## src/rtl/cell_pos_reader_if.sv

```systemverilog
// Particle beat stream from the cell position reader into the force pipeline.
// The master drives a beat; the slave accepts it with out_ready.
interface cell_pos_reader_if #(
    parameter int DATA_WIDTH = 96,
    parameter int ADDR_WIDTH = 8
);
    logic                  out_valid;
    logic                  out_ready;
    logic [DATA_WIDTH-1:0] out_data;
    logic [ADDR_WIDTH-1:0] out_index;
    logic                  out_last;

    modport master (
        output out_valid,
        output out_data,
        output out_index,
        output out_last,
        input  out_ready
    );

    modport slave (
        input  out_valid,
        input  out_data,
        input  out_index,
        input  out_last,
        output out_ready
    );
endinterface

```

## src/rtl/cell_pos_reader.sv

```systemverilog
// Reads the particle count of one cell RAM, then streams every particle
// position as beats, using a credit-tracked FIFO to absorb RAM latency.
module cell_pos_reader #(
    parameter int DATA_WIDTH   = 96,
    parameter int ADDR_WIDTH   = 8,
    parameter int PARTICLE_NUM = 220,
    parameter int FIFO_DEPTH   = 4
) (
    input  logic                  clk,
    input  logic                  rst,
    input  logic                  start,
    output logic                  busy,
    output logic                  done,
    output logic [ADDR_WIDTH-1:0] particle_count,
    output logic [ADDR_WIDTH-1:0] mem_address,
    output logic                  mem_rden,
    output logic                  mem_wren,
    input  logic [DATA_WIDTH-1:0] mem_q,
    cell_pos_reader_if.master     out
);

    localparam int PW = (FIFO_DEPTH > 1) ? $clog2(FIFO_DEPTH) : 1;
    localparam int CW = $clog2(FIFO_DEPTH + 1);
    localparam logic [ADDR_WIDTH-1:0] CNT_MAX = ADDR_WIDTH'(PARTICLE_NUM - 1);
    localparam logic [CW:0] DEPTH_C = (CW + 1)'(FIFO_DEPTH);
    localparam logic [PW-1:0] PTR_MAX = PW'(FIFO_DEPTH - 1);

    typedef enum logic [2:0] {
        IDLE,
        REQ_CNT,
        WAIT_CNT,
        STREAM,
        DRAIN,
        FIN
    } state_t;

    state_t state;

    logic [DATA_WIDTH-1:0] f_data [FIFO_DEPTH];
    logic [ADDR_WIDTH-1:0] f_idx  [FIFO_DEPTH];
    logic                  f_last [FIFO_DEPTH];
    logic [PW-1:0]         wr_ptr;
    logic [PW-1:0]         rd_ptr;
    logic [CW-1:0]         fifo_count;

    logic                  v1;
    logic                  v2;
    logic [ADDR_WIDTH-1:0] i1;
    logic [ADDR_WIDTH-1:0] i2;
    logic [ADDR_WIDTH-1:0] next_addr;
    logic                  wait_ph;

    logic [CW:0]           used;
    logic                  issue;
    logic                  push;
    logic                  pop;
    logic [ADDR_WIDTH-1:0] cnt_clamped;

    function automatic logic [PW-1:0] ptr_inc(input logic [PW-1:0] p);
        return (p == PTR_MAX) ? '0 : p + 1'b1;
    endfunction

    // Credit: reads still in the RAM pipe plus queued beats must leave room.
    assign used  = {1'b0, fifo_count} + (CW + 1)'(v1) + (CW + 1)'(v2);
    assign issue = (state == STREAM) && (used < DEPTH_C);
    assign push  = v2;
    assign pop   = (fifo_count != '0) && out.out_ready;

    assign cnt_clamped = (mem_q[ADDR_WIDTH-1:0] > CNT_MAX) ?
                         CNT_MAX : mem_q[ADDR_WIDTH-1:0];

    assign mem_rden    = issue || (state == REQ_CNT);
    assign mem_address = issue ? next_addr : '0;
    assign mem_wren    = 1'b0;

    assign out.out_valid = (fifo_count != '0);
    assign out.out_data  = f_data[rd_ptr];
    assign out.out_index = f_idx[rd_ptr];
    assign out.out_last  = f_last[rd_ptr];

    always_ff @(posedge clk) begin
        if (rst) begin
            state          <= IDLE;
            busy           <= 1'b0;
            done           <= 1'b0;
            particle_count <= '0;
            next_addr      <= '0;
            wait_ph        <= 1'b0;
        end else begin
            done <= 1'b0;
            unique case (state)
                IDLE: begin
                    if (start) begin
                        state <= REQ_CNT;
                        busy  <= 1'b1;
                    end
                end
                REQ_CNT: begin
                    state   <= WAIT_CNT;
                    wait_ph <= 1'b0;
                end
                WAIT_CNT: begin
                    if (!wait_ph) begin
                        wait_ph <= 1'b1;
                    end else begin
                        particle_count <= cnt_clamped;
                        next_addr      <= ADDR_WIDTH'(1);
                        if (cnt_clamped == '0) begin
                            state <= FIN;
                            done  <= 1'b1;
                        end else begin
                            state <= STREAM;
                        end
                    end
                end
                STREAM: begin
                    if (issue) begin
                        next_addr <= next_addr + 1'b1;
                        if (next_addr == particle_count)
                            state <= DRAIN;
                    end
                end
                DRAIN: begin
                    // The last beat is the final entry, so its handshake ends the cell.
                    if (pop && out.out_last) begin
                        state <= FIN;
                        done  <= 1'b1;
                    end
                end
                FIN: begin
                    state <= IDLE;
                    busy  <= 1'b0;
                end
                default: state <= IDLE;
            endcase
        end
    end

    always_ff @(posedge clk) begin
        if (rst) begin
            v1         <= 1'b0;
            v2         <= 1'b0;
            i1         <= '0;
            i2         <= '0;
            wr_ptr     <= '0;
            rd_ptr     <= '0;
            fifo_count <= '0;
            for (int k = 0; k < FIFO_DEPTH; k++) begin
                f_data[k] <= '0;
                f_idx[k]  <= '0;
                f_last[k] <= 1'b0;
            end
        end else begin
            v1 <= issue;
            i1 <= next_addr;
            v2 <= v1;
            i2 <= i1;
            if (push) begin
                f_data[wr_ptr] <= mem_q;
                f_idx[wr_ptr]  <= i2;
                f_last[wr_ptr] <= (i2 == particle_count);
                wr_ptr         <= ptr_inc(wr_ptr);
            end
            if (pop)
                rd_ptr <= ptr_inc(rd_ptr);
            if (push && !pop)
                fifo_count <= fifo_count + 1'b1;
            else if (pop && !push)
                fifo_count <= fifo_count - 1'b1;
        end
    end

endmodule

```

## src/flat_wrapper.sv

```systemverilog
// flat-port wrapper written by rule: the top's interface ports become plain ports
module cell_pos_reader_flat 
#(
    parameter int DATA_WIDTH   = 96,
    parameter int ADDR_WIDTH   = 8,
    parameter int PARTICLE_NUM = 220,
    parameter int FIFO_DEPTH   = 4
)
  (clk, rst, start, busy, done, particle_count, mem_address, mem_rden, mem_wren, mem_q, out_out_valid, out_out_data, out_out_index, out_out_last, out_out_ready);
  cell_pos_reader_if #(.DATA_WIDTH(DATA_WIDTH), .ADDR_WIDTH(ADDR_WIDTH)) out_i ();
  input  logic clk;
  input  logic rst;
  input  logic start;
  output logic busy;
  output logic done;
  output logic [ADDR_WIDTH-1:0] particle_count;
  output logic [ADDR_WIDTH-1:0] mem_address;
  output logic mem_rden;
  output logic mem_wren;
  input  logic [DATA_WIDTH-1:0] mem_q;
  output wire logic [$bits(out_i.out_valid)-1:0] out_out_valid;
  output wire logic [$bits(out_i.out_data)-1:0] out_out_data;
  output wire logic [$bits(out_i.out_index)-1:0] out_out_index;
  output wire logic [$bits(out_i.out_last)-1:0] out_out_last;
  input wire logic [$bits(out_i.out_ready)-1:0] out_out_ready;
  assign out_out_valid = out_i.out_valid;
  assign out_out_data = out_i.out_data;
  assign out_out_index = out_i.out_index;
  assign out_out_last = out_i.out_last;
  assign out_i.out_ready = out_out_ready;
  cell_pos_reader #(.DATA_WIDTH(DATA_WIDTH), .ADDR_WIDTH(ADDR_WIDTH), .PARTICLE_NUM(PARTICLE_NUM), .FIFO_DEPTH(FIFO_DEPTH)) u_core (.clk(clk), .rst(rst), .start(start), .busy(busy), .done(done), .particle_count(particle_count), .mem_address(mem_address), .mem_rden(mem_rden), .mem_wren(mem_wren), .mem_q(mem_q), .out(out_i));
endmodule
```

## config.mk

```make
export PLATFORM = asap7
export DESIGN_NAME = cell_pos_reader_flat
export DESIGN_NICKNAME = d
export VERILOG_FILES = /design/src/rtl/cell_pos_reader_if.sv /design/src/rtl/cell_pos_reader.sv /design/src/flat_wrapper.sv
export SDC_FILE = /design/constraint.sdc
export NUM_CORES = 1
export LEC_CHECK = 0
export BUFFER_PORTS_ARGS = -buffer_cell BUFx2_ASAP7_75t_R
export CELL_PAD_IN_SITES_DETAIL_PLACEMENT = 1
export CELL_PAD_IN_SITES_GLOBAL_PLACEMENT = 1
export CORE_MARGIN = 3
export CORE_UTILIZATION = 48
export CORNER = TC
export CTS_CLUSTER_SIZE = 10
export DETAILED_ROUTE_END_ITERATION = 12
export GPL_ROUTABILITY_DRIVEN = 0
export GPL_TIMING_DRIVEN = 0
export PLACE_DENSITY = 0.78
export SLEW_MARGIN = 20
export SYNTH_ARGS = -nofsm -noshare
export SYNTH_HDL_FRONTEND = slang
export SYNTH_SLANG_ARGS = --single-unit
```

## constraint.sdc

```tcl
# times in ps, capacitances in fF
create_clock -name clk -period 320 [get_ports clk]
set_clock_uncertainty 15 [all_clocks]
set_input_delay 64 -clock clk [delete_from_list [all_inputs] [get_ports clk]]
set_output_delay 64 -clock clk [all_outputs]
set_load 0.5 [all_outputs]
```

Word-level counts from Yosys, hierarchy flattened
Memory sizes are Yosys's and may differ from the RTL's. A register that Yosys moved wholly into a read port is not among the register bits. Index checks and enable logic that the tools add are counted.

Bits in writable memories: 420. Memories kept: 3. Word-level logic and storage cells: 104. Register bits after elaboration: 47.

Memory list: u_core.f_data (words 4, width 96, read ports 1, clocked after Yosys merged registers in 1, wr ports 4, RTL line cell_pos_reader.sv:39) `logic [DATA_WIDTH-1:0] f_data [FIFO_DEPTH];`; u_core.f_idx (words 4, width 8, read ports 1, clocked after Yosys merged registers in 1, wr ports 4, RTL line cell_pos_reader.sv:40) `logic [ADDR_WIDTH-1:0] f_idx [FIFO_DEPTH];`; u_core.f_last (words 4, width 1, read ports 1, clocked after Yosys merged registers in 1, wr ports 4, RTL line cell_pos_reader.sv:41) `logic f_last [FIFO_DEPTH];`.

Reductions and logical operators: 22. Magnitude comparators: 2. Muxes and demuxes: 43. Equal/unequal tests: 14. Add/subtract/negate cells: 7.

Operators by type and width (count): two-way mux 96 bit (1); OR reduction 96 bit (1); two-way mux 8 bit (5); two-way mux 3 bit (8); two-way mux 2 bit (11); == test 8 bit (2); case mux 8 bit (2 select lines) (1); case mux 3 bit (5 select lines) (1); two-way mux 1 bit (13); adder 8 x 1 -> 8 bit, second input constant (1); greater-than comparator 8 bit, second input constant (1); logical NOT 8 bit (1); nonzero test 2 bit (4); OR reduction 8 bit (1); == test 3 x 2 -> 1 bit, second input constant (2); == test 3 bit, second input constant (2); inequality test 2 x 1 -> 1 bit, second input constant (3); case mux 1 bit (2 select lines) (3); logical AND 1 bit (5); AND reduction 5 bit (1); adder 2 x 1 -> 2 bit, second input constant (2); adder 3 x 1 -> 4 bit (1); adder 4 x 1 -> 4 bit (1); == test 2 bit, second input constant (2); 12 further kinds (15).

Logic depth before layout (Yosys ltp)
Gate-level depths: netlist of the first run.

Depth after elaboration: 6. Gate-level depth with buffers: 8. Mapped depth without buffers: 8.

Worst setup path after synthesis of the first run
OpenSTA, ideal clock, no wires.

Path type: reg-to-output. Start point: register with a tool-made name. End point: output port out_out_data[62]. Required time: 241.0 ps. Path buffers: 4. Arrival time: 226.1 ps. Cell stages (with the launch flop): 8. Slack: 14.9 ps. Cells stage by stage: DFFHQNx1 > BUFx2 > BUFx2 > BUFx2 > BUFx3 > NOR2x1 > AO21x1 > AO21x1.

RTL lines: end, declared (RTL line flat_wrapper.sv:22) `output wire logic [$bits(out_i.out_data)-1:0] out_out_data;`.

==> summary.txt, run 1 <==
Die Footprint = 990 µm²
diode count = 0
cell internal pwr = 3.43 mW
Leak = 426 nW
Final Hold Fails = 0
Routed WL per cell = 2.91 µm
actual slew at the worst max-slew pin = 90.2 ps
total grt overflow = 0
CORE AREA = 639 µm²
crit path capture type = primary output
clock sink count = 469
Final Critical Period = 423 ps
Worst setup SP type = flop
Cells after Synth = 2,375
Slew Viols, Final = 0
CTS tree = done
Syn Nets = 2,476
Async S/R FF share, synth = 0%
Comb power frac = 24.6%
WP data arrival = 344 ps
setup TNS = -10,886 ps
Final setup violation count = 114
critical path fanouts, max = 6
Finished Layout Cells = 3,110
Syn Area/Cell = 0.131 µm²
Die Wd = 31.5 µm
largest net degree at the start of global routing = 16
Crit Path Category = flop to primary output
total power = 4.78 mW
first-pass GRT wire length = 13,300 µm
setup slack after layout = -103 ps
CTS H-tree lvls = 2
Port Buf Inserts = 223
root buffer cell = BUFx8
Iteration-0 DRC Markers = 420
Inserted Clock Buffers = 52
M2 GRT Util = 22.8%
ys flop type = DFFHQNx1
Initial Utilization = 48.7%
vias in the first global route = 22.9k
Yosys cell types = 36
Worst-Skew Late Latency = 99 ps
gr usage total = 10.5%
Final period util = 132%
Reg power frac = 38.7%
hold slack = 5.83 ps
register bit total from synthesis = 469
Clk pwr share = 36.6%
peak supply drop = 0.00615 V
vias = 24.3k
sequential area share after synthesis = 43.9%
Tightest Hold Check Type = primary input to flop
footprint of the multi-input gates = 146 µm²
total of max-cap violations = 0
most frequent cells in the layout = BUFx2 (477), DFFHQNx1 (465), AO21x1 (312)
failing checks = setup timing
GR Util M3 = 22.1%
pwr/cell area = 12,700 nW/µm²
clk buf depth = 3
row count = 93
final net count = 2,978
DR pass1 iterations = 4
detailed placement HPWL = 6420 µm
Switching Fraction = 28.2%
Fmax = 2360 MHz
fin area = 376 µm²
M4 usage = 3.12%
Boundary Pins = 226
Die Y = 31.5 µm
fill cell instance count of the final layout = 4,575
FF+latch area = 137 µm²
Routed Antenna Nets = 0
share of cells above drive strength 1 = 41.9%
Inst Count DP = 2,831
clk slew on worst S/H paths = 11 ps
via/cell ratio = 7.81
Syn-to-layout area delta = 20.9%
placed instance area = 334 µm²
WP data required = 241 ps
most common library cell in the layout ignoring fill and taps = BUFx2
headroom to the max-slew limit = 71.8%
RSZ-0062 raised after global routing = yes
DRC violations left = 0
mapped cell area = 311 µm²
WL final = 9040 µm
Net Sw Power = 1.35 mW
GRT busiest layer = M2
Synth warnings = 1
status = finished, violations left
-- registers in the layout (all words and copies together), names as in the netlist, 3 cells and up, named ones only --
signal,flops
u_core.f_data,384
u_core.f_idx,32
u_core.i1,8
u_core.i2,8
u_core.next_addr,8
u_core.particle_count,8
u_core.f_last,4
u_core.fifo_count,3
u_core.state,3
-- final timing paths --
path	start	to	slack [ps]	cells after the start
hold reg to reg	u_core.i1[0]	u_core.i2[0]	31	1
setup / recovery	flop	out_out_data[51]	-103	7
setup reg to reg	u_core.push	u_core.f_data[1][78]	5	8
hold / removal	mem_q[1]	u_core.f_data[2][1]	6	4
-- per-stage QoR --
step | utilization, % | setup WS, ps
CTS | 58.3 | -105
global placement | 52.3 | -81.4
detailed placement | 52.3 | -81.2
global route | 58.9 | -115
finish | 58.9 | -103
floorplan | - | 14.9
-- metal layers --
metal	routed length (µm)	part of all wire, %
M2	3300	37
M3	4440	49
M4	906	10
M5	392	4.3
M6	0	0
M7	0	0
-- worst max-delay path: stages, from the launching register on --
cell and delay, ps:
DFFHQNx1 62, BUFx6f 30, BUFx12f 22, BUFx12f 23, BUFx12f 20, OA211x2 31, AO21x1 30, BUFx3 22
-- power by group through the flow --
stage	Clock (mW)	Combinational [mW]	Sequential (mW)
finish	1.75	1.18	1.85
global route	1.82	1.22	1.85
CTS	1.76	1.13	1.85
detailed placement	0	0.885	1.90
global placement	0	0.876	1.90
floorplan	0	0.659	1.89
-- synth_stat cells (2+ instances only) --
master	n	share of area, %
BUFx12f	3	0.25
XNOR2x2	19	0.98
AND3x1	15	0.42
NOR2x2	2	0.094
AO21x1	313	8.8
AOI21x1	2	0.075
NAND2x1	120	3.4
NAND3x1	2	0.10
OA211x2	111	4.2
AO32x1	97	3.6
AND2x2	17	0.48
OR4x1	6	0.20
XOR2x2	5	0.26
INVx1	241	3.4
INVx2	2	0.037
AND4x1	4	0.13
BUFx2	186	4.4
OAI21x1	220	8.2
BUFx6f	4	0.19
OA21x2	289	9.5
BUFx3	34	0.96
NOR2x1	138	3.9
OAI22x1	8	0.37
OR2x2	9	0.25
DFFHQNx1	469	44
OR3x1	46	1.3
AO221x1	4	0.19
-- cell type report --
cell class / instances / share of cell area, %
multi-input cells: 1434 / 38.9
flip-flops and latches: 469 / 36.4
repair buffers: 449 / 9.33
plain buffers: 227 / 6.32
clock buffers: 54 / 4.35
inverters: 243 / 2.86
well taps: 233 / 1.81
tie cells: 1 / 0.0116
-- repair_timing --
action | in CTS | in global routing
setup buffers | 12 | 13
hold buffers | 191 | 1
cloned | 5 | 4
endpoints found under the setup margin | 185 | 260
pin swaps | 8 | 7
endpoints found under the hold margin | 386 | 2
resized for setup | 208 | 77
-- cell families after synthesis --
kind of cell	count (synthesis)	share of synthesized area (%)
and+or+nand+nor	362	10.4
AOI/OAI and AO/OA	1046	35.1
buffers and inverters	471	9.21
DFF	469	43.9
xor gates and xnor gates	24	1.24
adders and majority gates	2	0.108
other	1	0.0141
Power figures use the tool's default switching activity.
==> inputs of run 2 (changes only) <==
- PLACE_DENSITY: 0.78 -> default
- PLACE_DENSITY_LB_ADDON: default -> 0.1
==> run 2 against run 1 <==
  * Sequential power hardly changed
  * Critical path depth stayed put
  * Via count hardly changed
  * Largest cell class unchanged
  * The run still ends with setup timing unresolved
  * Hold slack better by 0.82 ps
  * Final cell count is 0.42% higher
  * Clock power hardly changed
  * Flip-flop and latch count stayed put
==> summary.txt, run 2 (same netlist as run 1, synthesis figures left out) <==
M2 GRT Util = 22.8%
total power = 4.89 mW
peak supply drop = 0.00525 V
Switching Fraction = 28.2%
vias = 24.3k
largest net degree at the start of global routing = 13
Final setup violation count = 126
Worst-Skew Late Latency = 102 ps
crit path capture type = primary output
final net count = 2,991
min-delay src = mem_q[3]
Die Wd = 31.5 µm
clock sink count = 469
gr usage total = 10.5%
M4 usage = 2.84%
Net Sw Power = 1.38 mW
cell internal pwr = 3.51 mW
GR Util M3 = 22.1%
Routed Antenna Nets = 0
GRT busiest layer = M2
Final Hold Fails = 0
largest register by flop count = u_core.f_data
flip-flop count of the largest register after layout = 384
total of max-cap violations = 0
WP data arrival = 341 ps
Port Buf Inserts = 223
headroom to the max-slew limit = 73.4%
Die Footprint = 990 µm²
Final period util = 131%
Clk pwr share = 35.9%
pwr/cell area = 12,900 nW/µm²
Fmax = 2380 MHz
FF+latch area = 137 µm²
Reg power frac = 37.9%
root buffer cell = BUFx8
RR Startpoint = u_core.push
fill cell instance count of the final layout = 4,627
status = finished, violations left
Leak = 439 nW
row count = 93
most common library cell in the layout ignoring fill and taps = BUFx2
most frequent cells in the layout = BUFx2 (469), DFFHQNx1 (464), AO21x1 (312)
Die Y = 31.5 µm
Initial Utilization = 48.7%
detailed placement HPWL = 6420 µm
DRC violations left = 0
biggest registers after layout = u_core.f_data (384), u_core.f_idx (32)
Final Critical Period = 420 ps
Syn-to-layout area delta = 22.3%
CTS tree = done
clk buf depth = 3
Worst setup SP type = flop
vias in the first global route = 23.0k
CORE AREA = 639 µm²
CTS H-tree lvls = 2
WP data required = 241 ps
share of cells above drive strength 1 = 42.2%
diode count = 0
hold slack = 6.65 ps
clk slew on worst S/H paths = 11 ps
DR pass1 iterations = 4
Tightest Hold Check Type = primary input to flop
WL final = 9170 µm
Routed WL per cell = 2.94 µm
critical path fanouts, max = 6
R2R Setup Slk = -3 ps
total grt overflow = 0
Iteration-0 DRC Markers = 471
Comb power frac = 26.2%
via/cell ratio = 7.78
failing checks = setup timing
Slew Viols, Final = 0
footprint of the multi-input gates = 146 µm²
Boundary Pins = 226
Inserted Clock Buffers = 52
Crit Path Category = flop to primary output
RSZ-0062 raised after global routing = yes
actual slew at the worst max-slew pin = 85.2 ps
setup slack after layout = -99.7 ps
first-pass GRT wire length = 13,300 µm
## run 2: metal layers
metal	wire length (µm)	vias up	share of wire [%]
M1	-	9131	-
M2	3400	13600	37
M3	4520	1266	49
M4	854	252	9.3
M5	391	0	4.3
M6	0	0	0
M7	0	-	0
## run 2: power groups by stage
stage               combinational, mW  sequential [mW]  clock, mW
global placement                0.878             1.90          0
global route                     1.33             1.85       1.82
detailed placement              0.888             1.90          0
finish                           1.28             1.85       1.76
CTS                              1.10             1.85       1.76
floorplan                       0.659             1.89          0
## run 2: final cells by class
type | instances | share of cell area (%)
Timing Repair Buffer | 468 | 9.87
Buffer | 221 | 6.79
Inverter | 243 | 2.83
Tie cell | 1 | 0.0115
Sequential cell | 469 | 35.9
Multi-Input combinational cell | 1434 | 38.5
Tap cell | 233 | 1.78
Clock buffer | 54 | 4.29
## run 2: per-stage QoR
stage	utilization [%]	setup TNS (ps)	setup slack, ps	instances	area, µm²
floorplan	-	0	14.9	2375	311
global placement	52.3	-7774	-76.4	2831	334
detailed placement	52.3	-7941	-76.7	2831	334
CTS	58.1	-11038	-101	3092	371
global route	59.6	-11931	-110	3123	381
finish	59.6	-10523	-99.7	3123	381
## run 2: final timing paths
kind,endpoint,cells past startpoint
max,out_out_data[92],7
min,u_core.f_data[2][3],4
max reg2reg,u_core.f_data[2][14],9
min reg2reg,u_core.i2[0],1
## run 2: worst max-delay path: stages (launching register included)
cell and delay [ps]:
DFFHQNx1 59, BUFx6f 30, BUFx12f 22, BUFx12f 23, BUFx12f 22, OA211x2 31, AO21x1 27, BUFx3 20
## run 2: repair_timing
| action | in CTS | in global routing |
|---|---|---|
| cloned | 3 | 18 |
| endpoints found under the hold margin | 387 | 2 |
| pin swaps | 4 | 16 |
| gates resized for setup | 195 | 166 |
| hold buffers | 192 | 1 |
| endpoints found under the setup margin | 168 | 315 |
| setup buffers | 12 | 19 |
==> inputs of run 3 (changes only) <==
- CORE_UTILIZATION: 48 -> 49
- CTS_BUF_LIST: default -> BUFx8_ASAP7_75t_R
- HOLD_SLACK_MARGIN: default -> 6.0
- RECOVER_POWER: default -> 25
==> run 3 against run 2 <==
  * The flow still finishes with violations (setup timing)
  * Clock-buffer cell count grew 16
  * Global-route usage rose by 0.23 points
  * Clock power fell by 22%
  * Utilization decreased by 0.17 points
  * Combinational power down 9%
  * Non-clock buffer count shrank 21
  * First-iteration DRC count up 25%
==> summary.txt, run 3 (same netlist as run 1, synthesis figures left out) <==
hold slack = 12.3 ps
FF+latch area = 137 µm²
pwr/cell area = 11,800 nW/µm²
largest register by flop count = u_core.f_data
failing checks = setup timing
Die Footprint = 974 µm²
footprint of the multi-input gates = 146 µm²
peak supply drop = 0.00351 V
WP data arrival = 334 ps
DR pass1 iterations = 4
Die Y = 31.2 µm
Final setup violation count = 372
row count = 92
placed instance area = 334 µm²
Worst setup SP type = flop
Routed WL per cell = 2.85 µm
Final period util = 129%
vias = 24.3k
critical path fanouts, max = 10
Initial Utilization = 49.8%
CORE AREA = 625 µm²
via/cell ratio = 7.74
WL final = 8950 µm
Crit Path Category = flop to primary output
Routed Antenna Nets = 0
detailed placement HPWL = 6420 µm
setup slack after layout = -92.7 ps
largest net degree at the start of global routing = 16
CP peak stage delay = 62 ps
DRC violations left = 0
worst path bufs/invs = 4
RSZ-0062 raised after global routing = yes
WP data required = 241 ps
status = finished, violations left
total of max-cap violations = 0
Syn-to-layout area delta = 19.4%
most common library cell in the layout ignoring fill and taps = BUFx2
CP cell instances = BUFx6f > BUFx12f > BUFx3 > NAND2x1 > OA211x2 > AO21x1 > BUFx2
diode count = 0
fill cell instance count of the final layout = 4,481
Iteration-0 DRC Markers = 589
actual slew at the worst max-slew pin = 97.3 ps
Die Wd = 31.2 µm
Worst-Skew Late Latency = 92 ps
crit path capture type = primary output
final net count = 2,975
Final Critical Period = 413 ps
first-pass GRT wire length = 13,300 µm
root buffer cell = BUFx8
total grt overflow = 0
clk buf depth = 3
CTS H-tree lvls = 2
CTS tree = done
setup TNS = -13,855 ps
vias in the first global route = 23.2k
share of cells above drive strength 1 = 41.8%
most frequent cells in the layout = BUFx2 (492), DFFHQNx1 (465), AO21x1 (311)
flip-flop count of the largest register after layout = 384
biggest registers after layout = u_core.f_data (384), u_core.f_idx (32)
Port Buf Inserts = 223
Slew Viols, Final = 0
pre-CTS setup slack = -75.2 ps
clk slew on worst S/H paths = 15 ps
clock sink count = 469
delay-heaviest family, CP = buffers and inverters
Final Hold Fails = 0
fin area = 372 µm²
Inserted Clock Buffers = 57
Fmax = 2420 MHz
Tightest Hold Check Type = primary input to flop
Leak = 413 nW
gr usage total = 10.7%
total power = 4.37 mW
Boundary Pins = 226
slowest CP cell = DFFHQNx1
headroom to the max-slew limit = 69.6%
run 3: cell types whose count changed in the layout (fill, tap and decap cells not counted), moves of 2 or more:
| cell | before | now |
|---|---|---|
| BUFx12f | 40 | 25 |
| BUFx8 | 5 | 70 |
| BUFx4 | 1 | 3 |
| BUFx6f | 45 | 26 |
| BUFx2 | 469 | 492 |
| INVx2 | 1 | 3 |
| BUFx3 | 123 | 109 |
| BUFx16f | 48 | 0 |
| INVx1 | 238 | 259 |
run 3: cell type report:
class	instances	share of cell area, %
Sequential cell	469	36.8
Tap cell	231	1.81
Buffer	226	6.39
Clock inverter	23	0.298
Multi-Input combinational cell	1434	39.4
Timing Repair Buffer	442	9.10
Inverter	243	2.89
Tie cell	1	0.0118
Clock buffer	70	3.30
run 3: path summary, 6_finish.rpt:
check / slack [ps] / depth (start not counted) / startpoint / to
worst min register to register: 31 / 1 / u_core.i1[1] / u_core.i2[1]
worst min-delay path: 12 / 3 / mem_q[2] / u_core.f_data[1][2]
worst max-delay path: -93 / 7 / flop / out_out_data[16]
worst max register to register: -51 / 8 / u_core.push / u_core.f_data[0][53]
run 3: repair_timing:
item                                    in CTS  in global routing
resized for setup                          213                 59
setup buffers                               12                  7
pin swaps                                    5                 10
cloned                                       3                  4
hold endpoints to repair                   389                  1
endpoints found under the setup margin     169                321
hold buffers                               192                  1
run 3: layer usage:
layer	routed length (µm)	vias up	share of wire [%]	track usage (%)
M1	-	9134	-	-
M2	3300	13600	37	23.3
M3	4410	1274	49	22.6
M4	835	292	9.3	2.99
M5	410	0	4.6	2.92
M6	0	0	0	0
M7	0	-	0	0
run 3: stage by stage:
step	utilization, %	cells
after floorplan	-	2375
after global placement	53.5	2829
after detailed placement	53.5	2829
after CTS	59.1	3128
after global routing	59.4	3139
final	59.4	3139
run 3: worst min-delay path, delay by kind of cell:
family	cells	cell delay [ps]
buffers and inverters	2	41
AO/OA/AOI/OAI	1	26
run 3: where the power goes:
part           switching [mW]  leakage (nW)  internal (mW)  total (mW)
clock                   0.624          17.5          0.750        1.37
combinational           0.633           293          0.522        1.16
sequential             0.0299           103           1.81        1.84
total                    1.29           413           3.09        4.37
